## src/rtl/edge_link_pkg.sv

```systemverilog
`default_nettype none
// ============================================================================
// Module   : edge_link_pkg
// Purpose  : Shared types and defaults for the edge launch / edge detect link.
// Revision : 1.0 - initial release
// ============================================================================
package edge_link_pkg;

    localparam int c_def_hold_cycles = 4;
    localparam int c_def_pend_w      = 4;

    typedef enum logic [0:0] {
        IDLE = 1'b0,
        HOLD = 1'b1
    } link_state_e;

    // Width of a counter that must hold HOLD_CYCLES-1.
    function automatic int hold_w(input int cycles);
        return (cycles <= 2) ? 1 : $clog2(cycles);
    endfunction

endpackage
`default_nettype wire

```

## src/rtl/sat_updown_counter.sv

```systemverilog
`default_nettype none
// ============================================================================
// Module   : sat_updown_counter
// Purpose  : Saturating up/down counter; flags an increment lost at full scale.
// Revision : 1.0 - initial release
// ============================================================================
module sat_updown_counter #(
    parameter int WIDTH = 4
) (
    input  logic             clk,
    input  logic             rst,
    input  logic             i_inc,
    input  logic             i_dec,
    output logic [WIDTH-1:0] o_count,
    output logic             o_dropped
);

    localparam logic [WIDTH-1:0] c_max = '1;

    logic [WIDTH-1:0] r_count_q;
    logic [WIDTH-1:0] w_count_d;

    // Simultaneous inc and dec cancel, so a full counter can still accept one.
    always_comb begin
        w_count_d = r_count_q;
        o_dropped = 1'b0;
        if (i_inc && !i_dec) begin
            if (r_count_q == c_max) begin
                o_dropped = 1'b1;
            end else begin
                w_count_d = r_count_q + 1'b1;
            end
        end else if (i_dec && !i_inc && (r_count_q != '0)) begin
            w_count_d = r_count_q - 1'b1;
        end
    end

    always_ff @(posedge clk) begin
        if (rst) begin
            r_count_q <= '0;
        end else begin
            r_count_q <= w_count_d;
        end
    end

    assign o_count = r_count_q;

endmodule
`default_nettype wire

```

## src/rtl/edge_launch_tx.sv

```systemverilog
`default_nettype none
// ============================================================================
// Module   : edge_launch_tx
// Purpose  : Turns event strobes into spaced transitions on one toggle line.
// Revision : 1.0 - initial release
// ============================================================================
module edge_launch_tx
    import edge_link_pkg::*;
#(
    parameter int HOLD_CYCLES = c_def_hold_cycles,
    parameter int PEND_W      = c_def_pend_w
) (
    input  logic              SYNC_CLK_IN,
    input  logic              RESET_IN,
    input  logic              EVENT_IN,
    input  logic              ENABLE_IN,
    input  logic              CLEAR_OVF_IN,
    output logic              EDGE_OUT,
    output logic              BUSY_OUT,
    output logic [PEND_W-1:0] PENDING_OUT,
    output logic              OVERFLOW_OUT
);

    localparam int                  c_hold_w    = hold_w(HOLD_CYCLES);
    localparam logic [c_hold_w-1:0] c_hold_load = c_hold_w'(HOLD_CYCLES - 1);

    link_state_e         r_state_q, w_state_d;
    logic [c_hold_w-1:0] r_hold_q,  w_hold_d;
    logic                r_edge_q,  w_edge_d;
    logic                r_busy_q,  w_busy_d;
    logic                r_ovf_q,   w_ovf_d;

    logic                w_launch;
    logic                w_dropped;
    logic [PEND_W-1:0]   w_pend;

    sat_updown_counter #(
        .WIDTH (PEND_W)
    ) u_pend_cnt (
        .clk       (SYNC_CLK_IN),
        .rst       (RESET_IN),
        .i_inc     (EVENT_IN),
        .i_dec     (w_launch),
        .o_count   (w_pend),
        .o_dropped (w_dropped)
    );

    // Launch uses the registered count only, so a same-cycle event waits a clock.
    assign w_launch = ENABLE_IN && (w_pend != '0) &&
                      ((r_state_q == IDLE) || (r_hold_q == '0));

    always_comb begin
        w_state_d = r_state_q;
        w_hold_d  = r_hold_q;
        w_edge_d  = r_edge_q;
        case (r_state_q)
            IDLE: begin
                if (w_launch) begin
                    w_edge_d  = ~r_edge_q;
                    w_hold_d  = c_hold_load;
                    w_state_d = HOLD;
                end
            end
            HOLD: begin
                if (r_hold_q != '0) begin
                    w_hold_d = r_hold_q - 1'b1;
                end else if (w_launch) begin
                    w_edge_d = ~r_edge_q;
                    w_hold_d = c_hold_load;
                end else begin
                    w_state_d = IDLE;
                end
            end
            default: begin
                w_state_d = IDLE;
            end
        endcase
        w_busy_d = (w_state_d == HOLD);
        // A fresh drop outranks a clear arriving in the same cycle.
        if (w_dropped) begin
            w_ovf_d = 1'b1;
        end else if (CLEAR_OVF_IN) begin
            w_ovf_d = 1'b0;
        end else begin
            w_ovf_d = r_ovf_q;
        end
    end

    always_ff @(posedge SYNC_CLK_IN) begin
        if (RESET_IN) begin
            r_state_q <= IDLE;
            r_hold_q  <= '0;
            r_edge_q  <= 1'b0;
            r_busy_q  <= 1'b0;
            r_ovf_q   <= 1'b0;
        end else begin
            r_state_q <= w_state_d;
            r_hold_q  <= w_hold_d;
            r_edge_q  <= w_edge_d;
            r_busy_q  <= w_busy_d;
            r_ovf_q   <= w_ovf_d;
        end
    end

    assign EDGE_OUT     = r_edge_q;
    assign BUSY_OUT     = r_busy_q;
    assign PENDING_OUT  = w_pend;
    assign OVERFLOW_OUT = r_ovf_q;

endmodule
`default_nettype wire

```

## config.mk

```make
export PLATFORM = asap7
export DESIGN_NAME = edge_launch_tx
export DESIGN_NICKNAME = d
export VERILOG_FILES = /design/src/rtl/edge_link_pkg.sv /design/src/rtl/sat_updown_counter.sv /design/src/rtl/edge_launch_tx.sv
export SDC_FILE = /design/constraint.sdc
export NUM_CORES = 1
export LEC_CHECK = 0
export ABC_CLOCK_PERIOD_IN_PS = 1045
export BUFFER_PORTS_ARGS = -buffer_cell BUFx4_ASAP7_75t_R
export CORE_AREA = 1 1 5.1 5.3
export CORNER = WC
export DETAILED_ROUTE_END_ITERATION = 7
export DIE_AREA = 0 0 6.1 6.3
export GPL_TIMING_DRIVEN = 0
export PLACE_DENSITY_LB_ADDON = 0.05
export SLEW_MARGIN = 10
export SYNTH_ARGS = -nofsm -noshare
export SYNTH_HDL_FRONTEND = slang
export SYNTH_HIERARCHICAL = 1
export SYNTH_MINIMUM_KEEP_SIZE = 0
export SYNTH_SLANG_ARGS = --single-unit
```

## constraint.sdc

```tcl
# times in ps, capacitances in fF
create_clock -name SYNC_CLK_IN -period 1045 [get_ports SYNC_CLK_IN]
set_input_delay 104.5 -clock SYNC_CLK_IN [delete_from_list [all_inputs] [get_ports SYNC_CLK_IN]]
set_output_delay 104.5 -clock SYNC_CLK_IN [all_outputs]
set_load 2 [all_outputs]
```

## asap7_excerpts/config.mk

```make
# From asap7/config.mk (excerpt)
# A value set with ?= is a default, which the design's own settings replace.
export DONT_USE_CELLS          = *x1p*_ASAP7* *xp*_ASAP7*
export DONT_USE_CELLS          += SDF* ICG*
export IO_PLACER_H             ?= M4
export IO_PLACER_V             ?= M5
export PLACE_DENSITY ?= 0.60
export MIN_ROUTING_LAYER       ?= M2
export MIN_CLK_ROUTING_LAYER   ?= M4
export MAX_ROUTING_LAYER       ?= M7
```

## asap7_excerpts/tech.lef

```lef
# From asap7/lef/asap7_tech_1x_201209.lef (excerpt)
LAYER M1
  TYPE ROUTING ;
  DIRECTION VERTICAL ;
  PITCH 0.036 ;
  WIDTH 0.018 ;
END M1
LAYER M2
  TYPE ROUTING ;
  DIRECTION HORIZONTAL ;
  WIDTH 0.018 ;
  PITCH 0.045 0.036 ;
END M2
LAYER M3
  TYPE ROUTING ;
  DIRECTION VERTICAL ;
  PITCH 0.036 ;
  WIDTH 0.018 ;
END M3
LAYER M4
  TYPE ROUTING ;
  DIRECTION HORIZONTAL ;
  PITCH 0.048 ;
  WIDTH 0.024 ;
END M4
LAYER M5
  TYPE ROUTING ;
  DIRECTION VERTICAL ;
  PITCH 0.048 ;
  WIDTH 0.024 ;
END M5
LAYER M6
  TYPE ROUTING ;
  DIRECTION HORIZONTAL ;
  PITCH 0.064 ;
  WIDTH 0.032 ;
END M6
LAYER M7
  TYPE ROUTING ;
  DIRECTION VERTICAL ;
  PITCH 0.064 ;
  WIDTH 0.032 ;
  TYPE ROUTING ;
  DIRECTION VERTICAL ;
END M7
# From asap7/lef/asap7sc7p5t_28_R_1x_220121a.lef (excerpt)
SITE asap7sc7p5t
  CLASS CORE ;
  SIZE 0.054 BY 0.270 ;
END asap7sc7p5t
```

## asap7_excerpts/setRC.tcl

```tcl
# From asap7/setRC.tcl (excerpt)
# kohm/um and fF/um, for estimates until the routed wires are extracted.
set_layer_rc -layer M2 -resistance 4.62311E-02 -capacitance 1.84542E-01
set_layer_rc -layer M3 -resistance 3.63251E-02 -capacitance 1.53955E-01
set_layer_rc -layer M4 -resistance 2.03083E-02 -capacitance 1.89434E-01
set_layer_rc -layer M5 -resistance 1.93005E-02 -capacitance 1.71593E-01
set_layer_rc -layer M6 -resistance 1.18619E-02 -capacitance 1.76146E-01
set_layer_rc -layer M7 -resistance 1.25311E-02 -capacitance 1.47030E-01
set_wire_rc -signal -resistance 3.23151E-02 -capacitance 1.73323E-01
set_wire_rc -clock -resistance 5.13971E-02 -capacitance 1.44549E-01
```

## asap7_excerpts/cells.lib

```liberty
/* Parts of the Liberty data used for synthesis and timing (excerpt, values as in the source).
   Cells: for some kinds of gate, the type with the most total area after synthesis of the first
   run. It also covers part of the worst setup path after layout of the first run. Delay tables are
   given for some arcs of that path, cut to the rows and columns near its slews and loads. Of an
   arc's conditions, only those that set its delay on the path are kept. Further tables are
   examples, with their first few index points only. Units and nominal conditions, the same in each
   file, are given once. Everything else is left out. */
/* asap7/lib/NLDM/asap7sc7p5t_AO_RVT_SS_nldm_211120.lib.gz */
library (asap7sc7p5t_AO_RVT_SS_nldm_211120) {
  delay_model : table_lookup;
  capacitive_load_unit (1,ff);
  leakage_power_unit : "1pW";
  time_unit : "1ps";
  voltage_unit : "1V";
  nom_temperature : 100;
  nom_voltage : 0.63;
  operating_conditions (PVT_0P63V_100C) {
    process : 1;
    temperature : 100;
    voltage : 0.63;
  }
  lu_table_template (delay_template_7x7_x1) {
    variable_1 : input_net_transition;
    variable_2 : total_output_net_capacitance;
  }
  cell (AO21x2_ASAP7_75t_R) {
    area : 0.10206;
    pin (Y) {
      direction : output;
      function : "(A1 * A2) + (B)";
      timing () {
        related_pin : "B";
        timing_sense : positive_unate;
        timing_type : combinational;
        when : "(!A1 * A2)";
        cell_rise (delay_template_7x7_x1) {
          index_1 ("20, 40, 80");
          index_2 ("1.44, 2.88, 5.76");
          values ( \
            "27.6767, 32.8423, 42.4477", \
            "34.3185, 39.5038, 49.1006", \
            "43.6878, 49.0631, 58.7324" \
          );
        }
      }
    }
    pin (A1) {
      direction : input;
      capacitance : 0.514953;
    }
    pin (A2) {
      direction : input;
      capacitance : 0.529686;
    }
    pin (B) {
      direction : input;
      capacitance : 0.530288;
    }
  }
  cell (AOI211x1_ASAP7_75t_R) {
    area : 0.17496;
    leakage_power () {
      value : 1473.67;
    }
    pin (Y) {
      direction : output;
      function : "(!A1 * !B * !C) + (!A2 * !B * !C)";
    }
    pin (A1) {
      direction : input;
      capacitance : 0.760731;
    }
    pin (A2) {
      direction : input;
      capacitance : 0.842862;
    }
    pin (B) {
      direction : input;
      capacitance : 0.820116;
    }
    pin (C) {
      direction : input;
      capacitance : 0.904409;
    }
  }
}
/* asap7/lib/NLDM/asap7sc7p5t_INVBUF_RVT_SS_nldm_220122.lib.gz */
library (asap7sc7p5t_INVBUF_RVT_SS_nldm_211120) {
  lu_table_template (delay_template_7x7_x1) {
    variable_1 : input_net_transition;
    variable_2 : total_output_net_capacitance;
  }
  power_lut_template (power_template_7x7_x1) {
    variable_1 : input_transition_time;
    variable_2 : total_output_net_capacitance;
  }
  cell (INVx1_ASAP7_75t_R) {
    area : 0.04374;
    leakage_power () {
      value : 707.158;
    }
    pin (Y) {
      direction : output;
      function : "!A";
      timing () {
        related_pin : "A";
        timing_sense : negative_unate;
        timing_type : combinational;
        cell_fall (delay_template_7x7_x1) {
          index_1 ("20, 40, 80, 160");
          index_2 ("1.44, 2.88, 5.76");
          values ( \
            "17.2632, 24.2587, 38.2193", \
            "23.5335, 31.9242, 45.8725", \
            "32.2549, 44.0278, 61.344", \
            "43.8698, 60.0924, 84.6722" \
          );
        }
      }
      internal_power () {
        related_pin : "A";
        rise_power (power_template_7x7_x1) {
          index_1 ("5, 10, 20");
          index_2 ("0.72, 1.44, 2.88");
          values ( \
            "0.0958784, 0.0973585, 0.0984107", \
            "0.0931376, 0.0952473, 0.0964876", \
            "0.0899971, 0.0914557, 0.09301" \
          );
        }
      }
    }
    pin (A) {
      direction : input;
      capacitance : 0.578766;
    }
  }
}
/* asap7/lib/NLDM/asap7sc7p5t_SEQ_RVT_SS_nldm_220123.lib */
library (asap7sc7p5t_SEQ_RVT_SS_nldm_220123) {
  lu_table_template (delay_template_7x7) {
    variable_1 : input_net_transition;
    variable_2 : total_output_net_capacitance;
  }
  power_lut_template (passive_power_template_7x1) {
    variable_1 : input_transition_time;
  }
  cell (DFFHQNx1_ASAP7_75t_R) {
    area : 0.2916;
    leakage_power () {
      value : 3148.24;
    }
    pin (QN) {
      direction : output;
      function : "IQN";
      timing () {
        related_pin : "CLK";
        timing_sense : non_unate;
        timing_type : rising_edge;
        cell_rise (delay_template_7x7) {
          index_1 ("10, 20, 40");
          index_2 ("2.88, 5.76, 11.52");
          values ( \
            "90.8545, 111.962, 149.964", \
            "94.5251, 115.641, 153.635", \
            "101.323, 122.435, 160.434" \
          );
        }
      }
    }
    pin (CLK) {
      direction : input;
      capacitance : 0.446638;
      internal_power () {
        when : "(!D * !QN)";
        fall_power (passive_power_template_7x1) {
          index_1 ("5, 10");
          values ( \
            "0.451302, 0.449199" \
          );
        }
      }
    }
    pin (D) {
      direction : input;
      capacitance : 0.524726;
    }
    ff (IQN,IQNN) {
      clocked_on : "CLK";
      next_state : "!D";
    }
  }
}
/* asap7/lib/NLDM/asap7sc7p5t_SIMPLE_RVT_SS_nldm_211120.lib.gz */
library (asap7sc7p5t_SIMPLE_RVT_SS_nldm_211120) {
  lu_table_template (delay_template_7x7_x1) {
    variable_1 : input_net_transition;
    variable_2 : total_output_net_capacitance;
  }
  cell (AND4x1_ASAP7_75t_R) {
    area : 0.10206;
    pin (Y) {
      direction : output;
      function : "(A * B * C * D)";
      timing () {
        related_pin : "D";
        timing_sense : positive_unate;
        timing_type : combinational;
        cell_rise (delay_template_7x7_x1) {
          index_1 ("40, 80");
          index_2 ("0.72, 1.44");
          values ( \
            "49.7909, 56.275", \
            "55.1889, 61.8948" \
          );
        }
      }
    }
    pin (A) {
      direction : input;
      capacitance : 0.553061;
    }
    pin (B) {
      direction : input;
      capacitance : 0.510941;
    }
    pin (C) {
      direction : input;
      capacitance : 0.507309;
    }
    pin (D) {
      direction : input;
      capacitance : 0.526481;
    }
  }
  cell (FAx1_ASAP7_75t_R) {
    area : 0.20412;
    pin (CON) {
      direction : output;
      function : "(!A * !B) + (!A * !CI) + (!B * !CI)";
      timing () {
        related_pin : "CI";
        timing_sense : negative_unate;
        timing_type : combinational;
        when : "(!A * B)";
        cell_rise (delay_template_7x7_x1) {
          index_1 ("10, 20, 40");
          index_2 ("1.44, 2.88");
          values ( \
            "38.8267, 57.3897", \
            "41.5366, 60.1928", \
            "47.5405, 66.3862" \
          );
        }
      }
    }
    pin (SN) {
      direction : output;
      function : "(A * B * !CI) + (A * !B * CI) + (!A * B * CI) + (!A * !B * !CI)";
    }
    pin (A) {
      direction : input;
      capacitance : 1.68142;
    }
    pin (B) {
      direction : input;
      capacitance : 1.83977;
    }
    pin (CI) {
      direction : input;
      capacitance : 1.3961;
    }
  }
  cell (NAND3x1_ASAP7_75t_R) {
    area : 0.16038;
    leakage_power () {
      value : 1108.92;
    }
    pin (Y) {
      direction : output;
      function : "(!A) + (!B) + (!C)";
      timing () {
        related_pin : "C";
        timing_sense : negative_unate;
        timing_type : combinational;
        cell_rise (delay_template_7x7_x1) {
          index_1 ("10, 20, 40");
          index_2 ("0.72, 1.44, 2.88, 5.76");
          values ( \
            "22.3286, 27.2082, 36.7622, 55.5866", \
            "25.7117, 30.7018, 40.155, 58.9851", \
            "33.1053, 38.0944, 47.6489, 66.283" \
          );
        }
      }
    }
    pin (A) {
      direction : input;
      capacitance : 1.2053;
    }
    pin (B) {
      direction : input;
      capacitance : 1.17111;
    }
    pin (C) {
      direction : input;
      capacitance : 1.11928;
    }
  }
  cell (NOR2x1_ASAP7_75t_R) {
    area : 0.08748;
    leakage_power () {
      value : 1352.53;
    }
    pin (Y) {
      direction : output;
      function : "(!A * !B)";
      timing () {
        related_pin : "A";
        timing_sense : negative_unate;
        timing_type : combinational;
        cell_fall (delay_template_7x7_x1) {
          index_1 ("80, 160, 320");
          index_2 ("0.72, 1.44");
          values ( \
            "32.5823, 38.8807", \
            "45.3184, 54.0087", \
            "63.9678, 75.7201" \
          );
        }
      }
    }
    pin (A) {
      direction : input;
      capacitance : 0.940205;
    }
    pin (B) {
      direction : input;
      capacitance : 0.955654;
    }
  }
}
```

# The excerpt's cells in the synthesized netlist of the first run
# synth_cells_by_type
cell	n	total_area_um2
DFFHQNx1	9	2.624
INVx1	14	0.612
AOI211x1	2	0.350
NOR2x1	4	0.350
NAND3x1	2	0.321
FAx1	1	0.204
AND4x1	1	0.102
AO21x2	1	0.102
other types (18)	27	3.003
total	61	7.669

# Worst setup path after layout of the first run, arc by arc
# Extracted parasitics: loads include the wires, and delays are computed at the effective capacitance, not at the whole load.
# layout_path_start
path_type	register to register
launch_clock_arrival_ps	56.7
# layout_path_arcs
cell	pins	edge_in_out	wire_delay_in_ps	input_slew_ps	load_fF	arc_delay_ps
DFFHQNx1	CLK to QN	rise to rise	0.0	27.5	3.48	101.3
INVx1	A to Y	rise to fall	0.2	68.0	3.83	45.7
OR4x1	C to Y	fall to fall	0.1	54.0	3.41	83.8
NAND3x1	B to Y	fall to rise	0.2	50.9	1.26	36.9
INVx1	A to Y	rise to fall	0.1	39.5	2.27	28.1
INVx1	A to Y	fall to rise	0.2	32.1	3.06	35.0
NAND2x2	A to Y	rise to fall	0.2	51.2	5.38	30.6
FAx1	CI to CON	fall to rise	0.3	35.4	1.67	49.1
NOR2x1	A to Y	rise to fall	0.2	81.3	1.10	36.1
NAND3x1	C to Y	fall to rise	0.1	34.2	1.61	37.0
AND4x1	D to Y	rise to rise	0.1	43.6	0.60	49.2
AO21x2	B to Y	rise to rise	0.0	21.3	0.57	25.0
# layout_capture
arrival_ps	616.2
t_required_ps	1084.4
slack_ps	468.1

==> results by stage, run 1 <==
Clock tree:
- The number of gates resized after cts is 0.
- In this run the number of H-tree levels came out at 1.
- Clock-pin slew was measured on the worst setup and hold paths at 27 ps.
- TritonCTS built the clock tree.
- The maximum count of clock buffers along a single path is 2.
- For this design, the CTS-stage hold fixing added 0 buffers.
- Clock tree synthesis selected as its root buffer the cell BUFx2_ASAP7_75t_R.
- Counting the buffers created by CTS gives 3.
- The clock latency at the later pin of the worst-skew pair is around 57 ps.
- Post-CTS timing repair inserted 0 buffers for setup.
- Counting every sink on the clock net gives 9.

Floorplanning:
- The chip height is about 6.3 um.
- The die covers 38.43 sq um.
- The initial standard-cell utilization of the core is 46.76%.
- The number of top-level pins is 12.
- In this run the horizontal extent of the chip is 6.100 um.
- The region available for standard cell placement spans ~16 sq um.
- The floorplan row count is 15.

Min path:
- The path with the worst hold slack has its endpoint at BUSY_OUT.
- The number of stages on the worst hold path is 2.
- The startpoint identified for the worst hold timing path is RESET_IN.
- The worst hold path belongs to the class in2reg.

Yosys:
- When the netlist entered floorplanning its net count stood at 67.
- The average footprint of a synthesized cell is 0.1257 sq um.
- The number of distinct standard cells referenced by the synthesized netlist is 26.
- The count of warnings emitted by yosys is 33.
- The commonest cells after synthesis are INVx1_ASAP7_75t_R (14), DFFHQNx1_ASAP7_75t_R (9), NOR2x1_ASAP7_75t_R (4).
- The part of the Yosys area used for sequential elements is 34.22%.
- In this run the biggest area consumer among cell types represents approximately a third of the synthesized area.
- After technology mapping, the gate count stands at 61.
- The post-synth design cell area is approximately 7.7 sq um.
- Counting flops with an async set or reset pin after synthesis yields a share of 0%.
- In the post-synthesis netlist, the cell with the most instances is INVx1_ASAP7_75t_R.
- The top cell type by total area after synthesis is DFFHQNx1_ASAP7_75t_R.
- By area the synthesized netlist is led by DFFHQNx1_ASAP7_75t_R (34%), INVx1_ASAP7_75t_R (8.0%), AOI211x1_ASAP7_75t_R (4.6%).
- The flip-flop cell with the highest count after synthesis is DFFHQNx1_ASAP7_75t_R.
- Synthesis inferred 9 register bits.

Worst setup path:
- The critical path's slowest cell is DFFHQNx1_ASAP7_75t_R.
- STA classifies the critical path endpoint as a flip-flop.
- Along the worst path, the maximum fanout reaches 6.
- The worst setup slack for register-to-register paths is about 470 ps.
- The setup path with the least slack is of type reg2reg.
- The worst reg2reg path startpoint is u_pend_cnt/o_count[0].
- The worst register-to-register path has a depth of 11.
- Traced cell by cell, the critical path runs through INVx1, OR4x1, NAND3x1, INVx1, INVx1, NAND2x2, FAx1, NOR2x1, NAND3x1, AND4x1, AO21x2.
- The worst register-to-register path ends at u_pend_cnt/o_count[2].
- Counting stages on the worst path, the most repeated cell is INVx1_ASAP7_75t_R.
- The data required time of the worst path is roughly 1100 ps.
- At the worst endpoint, the arrival time is 616 ps.
- The number of buffers and inverters on the critical path is 3.
- On the worst path, the slowest cell contributes a delay of between 100 and 150 ps.
- The worst setup path is launched from a flip-flop.
- Among cell families on the critical path, the largest total delay comes from simple AND/OR/NAND/NOR gates.

Routing:
- In the routed layout, each cell is associated on average with a via count of roughly 5.4.
- Summed over all layers, the routed wires come to 126 um.
- The average wire per standard cell is 1.189 um.
- In the routed design, unresolved DRC markers number 0.
- The count of nets left with antenna violations once routing finished came out at 0.
- The number of detailed-routing iterations run before antenna repair is 2.
- The via count is 568.
- The DRC violation total after the first TritonRoute iteration is 4.

Placement:
- Once placement finished, the instance area stood at 9.667 sq um.
- Once placement completed, the tool counted placed cells totaling approximately 100.
- The number of port buffers is 11.
- The post-DP HPWL is roughly 100 um.
- The routability congestion estimate is a little under 0.5.

Finish:
- The repair_antennas step left the layout with diodes totalling 0.
- The layout-stage area growth over the synthesis result is 29.85%.
- The area of all placed cells without fillers is between 9 and 10 sq um.
- The core utilization of the finished layout is around three fifths.
- Cells with a size suffix above 1 make up 32.89% of the layout.
- The final net count is between 80 and 90.
- Excluding fillers, the count of instances in the completed layout stands at ~110.

STA:
- Setup repair after global routing left no endpoint under its margin.
- The final max-slew violation count was 0.
- For the final routed database, the setup TNS stands at 0 ps.
- For the pin with the worst max-slew slack, the measured transition is between 80 and 90 ps.
- On the final layout, the worst clock skew is 3.363 ps.
- Based on the critical path, the design can be clocked at up to about 1700 MHz.
- The count of final hold-check violations is 0.
- Setup violations remaining at the end of the flow were counted as 0.
- The final period utilization is approximately 55%.
- The routed design could run at a clock period as short as 576.9 ps.
- The headroom to the max-slew limit is 74.61%.

Power:
- Dividing total power by cell area gives a power density of 3214 nW/um^2.
- Total power for the finished layout comes to about 0.000032 W.
- The static leakage is about 120 nW.
- The worst-case IR drop observed on VDD is around 0.79 mV.

Global route:
- The first global-routing pass estimated 228 um of wire.
- Entering global routing, the biggest net connects 9 pins.
- The sum of overflow across all layers after global routing is 0.
- Global routing used under 10% of the available tracks.
- The via count of the first global-routing pass is between 500 and 600.

Job:
- The tool flagged a number of max-cap violations equal to 0.

Status:
- The run finished with clean final reports.
==> logic make-up (layout without fill, tap and decap cells) <==
logic type / after synthesis / in the layout / share of synthesized area, %
buffers and inverters: 15 / 30 / 9.886
AND/OR/NAND/NOR: 22 / 22 / 30.23
flip-flops: 9 / 9 / 34.22
XOR/XNOR: 1 / 1 / 2.091
adder cells (fa/ha/maj): 1 / 1 / 2.662
AO/OA/AOI/OAI: 13 / 13 / 20.91
==> sequential cells by signal, indices dropped and copies added, names as in the netlist <==
register,count
BUSY_OUT,1
r_hold_q,2
u_pend_cnt/o_count,4
OVERFLOW_OUT,1
EDGE_OUT,1
==> layer usage <==
layer,vias up,global-route usage (%),wire [um]
M1,237,-,-
M3,32,8.137,58
M2,291,10.29,50
M7,-,0,0
M6,0,0,0
M4,8,3.555,13
M5,0,1.741,4
==> per-stage QoR <==
step	hold WS, ps	setup WS (ps)
finish	78.92	468.1
global route	76.11	442.5
CTS	78.47	464.7
floorplan	95.82	486.5
detailed placement	109.3	467.0
global placement	107.7	469.5
==> report_power, final <==
part | switching, W | internal, W
Clock | 0.00000275 | 0.00000301
Sequential | 0.00000192 | 0.0000106
Combinational | 0.00000654 | 0.00000703
==> how the worst max path moves through the flow <==
stage	slack (ps)	end	cells past startpoint	startpoint
after detailed placement	467	u_pend_cnt/o_count[2]	11	u_pend_cnt/o_count[0]
after global placement	470	u_pend_cnt/o_count[2]	11	u_pend_cnt/o_count[0]
after global routing	443	u_pend_cnt/o_count[2]	11	u_pend_cnt/o_count[0]
after floorplan	486	u_pend_cnt/o_count[2]	11	u_pend_cnt/o_count[0]
after CTS	465	u_pend_cnt/o_count[2]	11	u_pend_cnt/o_count[0]
final	468	u_pend_cnt/o_count[2]	11	u_pend_cnt/o_count[0]
==> cells in the final DEF, fill, tap and decap left out, types with 2 or more instances in the layout <==
master                synthesis  layout
NOR2x1_ASAP7_75t_R            4       4
AND3x1_ASAP7_75t_R            2       2
BUFx2_ASAP7_75t_R             0       4
AND5x1_ASAP7_75t_R            2       2
AOI211x1_ASAP7_75t_R          2       2
AO21x1_ASAP7_75t_R            3       3
OR4x1_ASAP7_75t_R             3       3
NAND2x1_ASAP7_75t_R           2       2
AOI21x1_ASAP7_75t_R           2       2
NAND3x1_ASAP7_75t_R           2       2
DFFHQNx1_ASAP7_75t_R          9       9
INVx1_ASAP7_75t_R            14      14
OAI21x1_ASAP7_75t_R           2       2
BUFx4_ASAP7_75t_R             0      11
==> layout make-up <==
type | count | area [sq um]
inverter | 14 | 0.6124
buffer | 1 | 0.1458
timing repair buffer | 11 | 1.123
sequential | 9 | 2.624
tap | 30 | 0.8748
clock buffer | 4 | 0.2916
fill | 102 | 6.444
multi-input combinational | 37 | 4.287
Note: power is estimated with default switching activity, not from simulation.
==> run 2, diff against run 1 <==
- ABC_CLOCK_PERIOD_IN_PS: 1045 -> 520
- CORE_AREA: 1 1 5.1 5.3 -> unset
- CORE_MARGIN: unset -> 1
- CORE_UTILIZATION: unset -> 47
- DIE_AREA: 0 0 6.1 6.3 -> unset
- clock period: 1045 -> 520 ps (I/O delays scaled with it)
==> run 2 against run 1 <==
Final area increased by 4.7%. Fmax rose by 15%. Critical endpoint unchanged. Sequential share of layout area is 1.2 points lower. Critical path type unchanged. Clock skew grew 0.28 ps.
==> results by stage, run 2 (synthesis results as in run 1) <==
Placement:
- Once detailed placement completed, the half-perimeter wirelength came to between 90 and 100 um.
- At the end of routability-driven placement, the weighted congestion stood at around 0.48.
- Counting tap cells, the placed design contains a total of 100 instances.
- The number of port buffers is 11.

Power:
- The fraction of power consumed by combinational cells is a little under half.
- The largest vdd supply drop is roughly 1.3 mV.
- The internal cell power is about 0.000044 W.
- The analysis attributes to cell leakage a power of roughly 130 nW.
- In this run the power density over the cells is 6490 nW/um^2.
- Of the total power, registers draw 36.1%.
- The part of the total power dissipated in the clock network is ~17%.
- Power comes to 0.00006765 W.
- Net switching is a little over a third of the power.
- The switching power summed over all nets is ~0.000024 W.

STA:
- The final period utilization is 96.18%.
- The final max-slew violation count is 0.
- The final worst hold slack is about 26 ps.
- For the pin with the worst max-slew slack, the measured transition is between 80 and 90 ps.
- The worst setup skew after layout is between 3 and 4 ps.
- The headroom to the max-slew limit is around 75%.
- Derived from the worst setup path, the maximum achievable clock frequency is 1999 MHz.
- The count of final hold-check violations came to 0.
- The time the worst path needs with I/O delays and setup is 500.2 ps.
- Setup violations remaining at the end of the flow were counted as 0.
- Setup repair after global routing left no endpoint under its margin.

Routing:
- The total wire length after detailed routing is between 100 and 150 um.
- The detailed router used layers up to and including M5.
- The count of unresolved DRC violations after routing is 0.
- Dividing the detail-routed wire length by the instance count gives about 1.2 um.
- Once detail routing completed, the nets flagged for antenna violations numbered 0.
- The DRC violation total after the first TritonRoute iteration is 8.
- The routed layout has just under 600 vias.
- The M4 wire length is ~13 um.
- The number of vias per cell is between 5 and 6.
- Wire segments on M3 add up to roughly 58 um in the final route.
- The first detailed-routing pass ran for 2 iterations.
- The wire length the detailed router placed on M2 is about 51 um.

Floorplanning:
- Measured along the y axis, the die boundary spans 6.039 um.
- In this run the horizontal extent of the chip is slightly above 6 um.
- The area of the core is between 15 and 20 sq um.
- In this run the core area contains 14 standard-cell rows.
- The initial standard-cell utilization of the core is 50.77%.
- For this design the top-level I/O count stands at 12.
- The die covers 36.47 sq um.

Clock tree:
- The clock transition at the register clock pins on the worst setup and hold paths after CTS is roughly 27 ps.
- The total clock sinks is 9.
- The clock tree from TritonCTS is built.
- For the worst-skew pair, the clock arrives at the later sink with an insertion delay of approximately 57 ps.
- The number of levels the H-tree was split into is 1.
- Buffers inserted to repair hold after CTS numbered 0.
- In this run the clock root is driven by a BUFx2_ASAP7_75t_R.
- The clock buffer count from CTS is 3.
- The maximum count of clock buffers along a single path is 2.

Finish:
- Relative to the synthesized area, the layout overhead comes to 35.93%.
- In the layout the commonest cells are BUFx4_ASAP7_75t_R (11), BUFx2_ASAP7_75t_R (10), DFFHQNx1_ASAP7_75t_R (9).
- After the flow finishes, the layout carries non-filler instances totaling 110.
- Leaving out fill and tap cells, the most frequent cell in the layout is BUFx4_ASAP7_75t_R.
- The count of inserted antenna diode cells is 0.
- The core utilization of the finished layout is 69.02%.
- The register with the most flip-flops in the layout has 4 of them.
- The filler cells instantiated in the layout total slightly above 90.
- Of the cells placed in the final design, the portion with a size suffix greater than 1 is between 40% and 50%.
- At the end of the flow, the number of nets in the layout was just under 90.

Global route:
- The first global-routing pass estimated between 200 and 250 um of wire.
- Global routing used 4.943% of the available tracks across all layers.
- The sum of overflow across all layers after global routing is 0.
- Entering global routing, the biggest net connects 9 pins.
- The via count of the first global-routing pass is around 540.

Worst setup path:
- The critical path in this run is classified as reg2reg.
- The maximum fanout count along the critical path is 4.
- STA puts the critical path data required time at around 580 ps.
- STA classifies the critical path endpoint as a flip-flop.
- The endpoint arrival time on the critical path is roughly 560 ps.
- The worst setup path is launched from a flip-flop.

Status:
- The run finished with clean final reports.

Job:
- The count of maximum capacitance violations is 0.

Min path:
- The worst hold-check path type is in2reg.
[run 2: cell count changes in the layout (fill, tap and decap cells not counted)]
cell / before / now
INVx2_ASAP7_75t_R: 0 / 6
BUFx2_ASAP7_75t_R: 4 / 10
INVx1_ASAP7_75t_R: 14 / 8
[run 2: power groups by stage]
| stage | Clock, W | Sequential [W] | Combinational, W |
|---|---|---|---|
| final | 0.0000115 | 0.0000244 | 0.0000317 |
| after global routing | 0.0000123 | 0.0000246 | 0.0000332 |
| after CTS | 0.0000116 | 0.0000243 | 0.0000301 |
| after detailed placement | 0 | 0.0000260 | 0.0000275 |
| after global placement | 0 | 0.0000260 | 0.0000275 |
| after floorplan | 0 | 0.0000256 | 0.0000214 |
[run 2: critical path, cell delays in order, from the launching register on]
cell and delay (ps):
DFFHQNx1_ASAP7_75t_R 98, INVx2_ASAP7_75t_R 22, OR4x1_ASAP7_75t_R 76, NAND3x1_ASAP7_75t_R 39
INVx2_ASAP7_75t_R 22, INVx2_ASAP7_75t_R 21, NAND2x2_ASAP7_75t_R 20, FAx1_ASAP7_75t_R 47
INVx1_ASAP7_75t_R 23, OR4x1_ASAP7_75t_R 61, AND4x1_ASAP7_75t_R 31, AO21x2_ASAP7_75t_R 37
[run 2: repair_timing]
item	CTS	global route
gates resized for setup	0	1
setup buffers	3	3
cloned	0	0
pin swaps	0	4
endpoints found under the setup margin	1	1
[run 2: final cells by class]
class                   count  area, sq um  share of cell area, %
inverters                  14       0.6998                  6.713
clock buffers               4       0.2916                  2.797
well taps                  28       0.8165                  7.832
repair buffers             17        1.560                  14.97
plain buffers               1       0.1458                  1.399
flip-flops and latches      9        2.624                  25.17
multi-input cells          37        4.287                  41.12
[run 2: final timing paths]
path / startpoint / end / slack [ps] / cells past startpoint
setup reg to reg: u_pend_cnt/o_count[3] / u_pend_cnt/o_count[2] / 20 / 11
setup / recovery: u_pend_cnt/o_count[3] / u_pend_cnt/o_count[2] / 20 / 11
hold / removal: RESET_IN / BUSY_OUT / 26 / 2
hold reg to reg: OVERFLOW_OUT / OVERFLOW_OUT / 109 / 2
[run 2: layer usage]
metal	up-vias	GRT usage (%)
M1	249	-
M4	8	3.938
M5	0	1.963
M3	32	8.501
M2	300	10.13
M7	-	0
M6	0	0
[run 2: through the flow]
| stage | setup slack (ps) | instance area [sq um] | TNS (ps) |
|---|---|---|---|
| after floorplan | 4.474 | 7.742 | 0 |
| after global placement | -14.12 | 9.681 | -14.12 |
| after detailed placement | -16.67 | 9.681 | -16.67 |
| after CTS | 4.595 | 10.19 | 0 |
| after global routing | 7.561 | 10.42 | 0 |
| final | 19.84 | 10.42 | 0 |
==> run 3, diff against run 2 <==
- ABC_AREA: unset -> 1
- CORE_UTILIZATION: 47 -> 51
- CTS_BUF_LIST: unset -> BUFx4_ASAP7_75t_R
- GPL_TIMING_DRIVEN: 0 -> unset
==> run 3 against run 2 <==
Register-to-register slack better by 19 ps. Synthesized cell count is 20% higher. Critical path depth is 1 higher. Clock power is 29% higher. Fmax is 3.9% higher. Utilization is 0.068 points lower. Non-clock buffer count is 2 lower. Area after synthesis is 14% higher. Die area is 3.3% higher. Final area is 9.9% higher. Flip-flop and latch count stayed put. Critical endpoint is now u_pend_cnt/o_count[1].
==> results by stage, run 3 <==
Status:
- The run finished with clean final reports.

Yosys:
- The synthesized design devotes to its leading area cell type between 30% and 40% of total area.
- Of the total synthesized cell area, the portion taken by full adders, half adders and majority gates is approximately 2.3%.
- By count the netlist is led by INVx1_ASAP7_75t_R (15), DFFHQNx1_ASAP7_75t_R (9), NAND2x1_ASAP7_75t_R (8).
- After synthesis, the largest family of logic cells by area is simple AND/OR/NAND/NOR gates.
- The fraction of the mapped netlist area in compound gates is between 20 and 25%.
- Ranked by total cell area, the synthesized netlist is headed by DFFHQNx1_ASAP7_75t_R (30%), AOI21x1_ASAP7_75t_R (9.3%), NAND2x1_ASAP7_75t_R (8.0%).
- Counting every net in the synthesized netlist gives between 70 and 80.
- The area share of xor/xnor cells in the synthesized design is a little under 6%.
- The most used flip-flop cell after synthesis is DFFHQNx1_ASAP7_75t_R.
- The netlist uses 19 different library cells.
- In the post-synthesis netlist, the cell with the most instances is INVx1_ASAP7_75t_R.
- The cell count after synthesis is 73.
- Summing the areas of all and, or, nand and nor instances in the mapped netlist gives a little over a quarter of the synthesized area.
- The fraction of registers with async set/reset is 0%.
- Summing the sequential cell areas from Yosys gives a little under a third of the chip area.
- Synthesis inferred 9 register bits.
- The top cell type by total area after synthesis is DFFHQNx1_ASAP7_75t_R.
- The count of warnings emitted by yosys is 33.
- In this run the cell area of the synthesized design comes to roughly 8.7 sq um.
- The average footprint of a synthesized cell is ~0.12 sq um.

Placement:
- At the placement stage, the worst setup path has a slack of 32.60 ps.
- After legalization and detailed placement, the total HPWL measured 119.7 um.
- The number of placed instances, taps included, is between 100 and 150.
- The instance area after placement is around 11 sq um.
- The congestion estimate from routability-driven global placement came to a little under 0.5.
- In this run the tool buffered the top-level ports with 11 buffer cells.

Finish:
- The finished layout holds roughly 120 standard cells, fillers aside.
- The fill cell instance count of the final layout is roughly 110.
- The area growth from synthesis to layout is 31.23%.
- The final net count is 100.
- The post-route netlist has 38.71% of its cells at a drive strength greater than 1.
- The register with the most flip-flops in the layout has 4 of them.
- The area of all placed cells without fillers is 11.46 sq um.
- The most common cell after layout, fill and taps aside is INVx1_ASAP7_75t_R.
- The library cells used most frequently in the layout, excluding fill and tap cells, are INVx1_ASAP7_75t_R (15), BUFx4_ASAP7_75t_R (14), DFFHQNx1_ASAP7_75t_R (9).
- The count of inserted antenna diode cells is 0.

Global route:
- Global routing used 10.35% of the available M3 tracks.
- The maximum number of pins on one net before global-route repair is 8.
- The total track usage is around 5.4%.
- For this run, global-route usage on M2 was measured as 11.24%.
- Global routing finished with a remaining overflow of 0.
- Global routing used around 2.6% of the available M4 tracks.
- The global-route wire length before repair is approximately 240 um.
- The busiest layer in global routing is M2.
- The via count of the first global-routing pass is 588.

Min path:
- The endpoint of the worst hold path is EDGE_OUT.
- The tightest min-delay check is of the in2reg type.
- The number of stages on the worst hold path is 2.
- The worst hold path begins at RESET_IN.

Clock tree:
- The clock buffer count from CTS is 3.
- The total clock sinks is 9.
- The number of levels the H-tree was split into is 1.
- The clock transition at the register clock pins on the worst setup and hold paths after CTS is 23 ps.
- For the worst-skew pair, the clock arrives at the later sink with an insertion delay of between 60 and 70 ps.
- In this run the clock root is driven by a BUFx4_ASAP7_75t_R.
- Post-CTS repair changed the size of 0 cells.
- Buffers added to address setup during post-CTS repair amount to 0.
- The number of hold buffers added after CTS is 0.
- The maximum count of clock buffers along a single path is 2.
- The clock tree from TritonCTS is built.

Routing:
- The final layout contains routed wiring with a total length of ~150 um.
- The final route contains 608 vias.
- The first detailed-routing pass took 2 iterations.
- The count of nets left with antenna violations once routing finished came out at 0.
- For this run, design rule violations remaining after detail routing come to 0.
- The number of vias per cell is around 5.
- The average wire per standard cell is 1.195 um.
- The amount of wire on M3 after detailed routing is around 70 um.
- After the first detailed-routing iteration, the DRC count stood at 1.
- The M4 wire length is roughly 11 um.
- After detailed routing, the wire length on M2 is 59 um.

Worst setup path:
- The worst reg2reg path startpoint is u_pend_cnt/o_count[2].
- The endpoint arrival time on the critical path is between 500 and 600 ps.
- The sort of element at the end of the critical path is a flip-flop.
- The kind of start point of the critical path is a flip-flop.
- The critical path in this run is classified as reg2reg.
- The setup check on the worst reg-to-reg path leaves a slack of roughly 39 ps.
- Measured in cells, the most critical reg-to-reg path has a length of 12.
- The worst flop-to-flop path endpoint is u_pend_cnt/o_count[1].
- The data required time of the worst path is between 500 and 600 ps.
- The maximum fanout count along the critical path is 6.

STA:
- The post-layout worst setup margin is between 30 and 40 ps.
- Setup repair after global routing left no endpoint under its margin.
- The count of final hold-check violations came to 0.
- Measured against its own limit, the worst slew margin works out to between 60% and 70%.
- The time the worst path needs with I/O delays and setup is roughly 480 ps.
- Summed over all failing endpoints, the final setup total negative slack is 0 ps.
- For the pin with the worst max-slew slack, the measured transition is between 100 and 150 ps.
- The worst setup skew after layout is ~2.5 ps.
- Setup violations remaining at the end of the flow were counted as 0.
- The final period utilization is between 90% and 100%.
- The final max-slew violation count is 0.
- The maximum frequency from static timing analysis is 2078 MHz.

Floorplanning:
- The horizontal die dimension is around 6.1 um.
- The chip height is 6.138 um.
- The area of the core is 16.62 sq um.
- The die covers roughly 38 sq um.
- The initial standard-cell utilization of the core is 52.54%.
- The floorplan row count is 15.
- The number of top-level pins is 12.

Power:
- The largest vdd supply drop is about 3.2 mV.
- The power density over cell area is about 11000 nW/um^2.
- The static leakage is 132.7 nW.
- The design draws 0.0001274 W.

Job:
- Across the run, the number of max-cap violations was 0.
-- run 3: cell types whose count changed after synthesis, moves of 3 or more --
cell / delta
NOR3x1_ASAP7_75t_R: +3
AOI21x1_ASAP7_75t_R: +5
OR4x1_ASAP7_75t_R: -3
OA21x2_ASAP7_75t_R: +3
NAND2x1_ASAP7_75t_R: +6
INVx3_ASAP7_75t_R: +3
-- run 3: worst max path at each step --
stage | from | cells past startpoint | to
final | u_pend_cnt/o_count[2] | 12 | u_pend_cnt/o_count[1]
after global routing | u_pend_cnt/o_count[2] | 12 | u_pend_cnt/o_count[1]
after CTS | u_pend_cnt/o_count[2] | 12 | u_pend_cnt/o_count[1]
after detailed placement | u_pend_cnt/o_count[2] | 12 | u_pend_cnt/o_count[1]
after global placement | u_pend_cnt/o_count[0] | 12 | u_pend_cnt/o_count[1]
after floorplan | u_pend_cnt/o_count[1] | 12 | u_pend_cnt/o_count[1]
-- run 3: where the power goes --
part,leakage [nW],switching (W),internal (W)
Combinational,102,0.0000446,0.0000349
Clock,5.66,0.00000635,0.00000846
Sequential,24.8,0.00000497,0.0000280
Total,133,0.0000559,0.0000714
-- run 3: critical path, stage by stage (launching register included) --
cell and delay [ps]:
DFFHQNx1_ASAP7_75t_R 84, INVx1_ASAP7_75t_R 35, NOR2x1_ASAP7_75t_R 32, AOI21x1_ASAP7_75t_R 39
NAND2x1_ASAP7_75t_R 30, INVx1_ASAP7_75t_R 41, INVx3_ASAP7_75t_R 24, NAND2x2_ASAP7_75t_R 28
INVx3_ASAP7_75t_R 17, OAI21x1_ASAP7_75t_R 55, INVx2_ASAP7_75t_R 25, AND2x2_ASAP7_75t_R 38
NOR2x2_ASAP7_75t_R 15
-- run 3: final cells by class --
| cell class | instances | area [sq um] | share of cell area, % |
|---|---|---|---|
| clock buffers | 3 | 0.3062 | 2.672 |
| flip-flops and latches | 9 | 2.624 | 22.90 |
| well taps | 30 | 0.8748 | 7.634 |
| repair buffers | 16 | 1.487 | 12.98 |
| clock inverters | 1 | 0.05832 | 0.5089 |
| multi-input cells | 44 | 5.118 | 44.66 |
| inverters | 20 | 0.9914 | 8.651 |
-- run 3: logic make-up after synthesis --
logic type                 count (synthesis)
and+or+nand+nor                           22
buffers and inverters                     20
AOI/OAI and AO/OA                         18
DFF                                        9
xor gates and xnor gates                   3
adders and majority gates                  1
-- run 3: metal layers --
metal,share of wire [%],vias up
M7,0,-
M5,2.7,0
M3,49,23
M2,40,320
M6,0,0
M4,7.5,9
M1,-,256
-- run 3: per-stage QoR --
stage	utilization, %	hold WS (ps)
6_report	68.95	16.95
3_5_place_dp	66.75	92.38
4_1_cts	68.95	16.42
3_3_place_gp	66.75	92.01
5_1_grt	68.95	16.08
2_1_floorplan	-	43.32
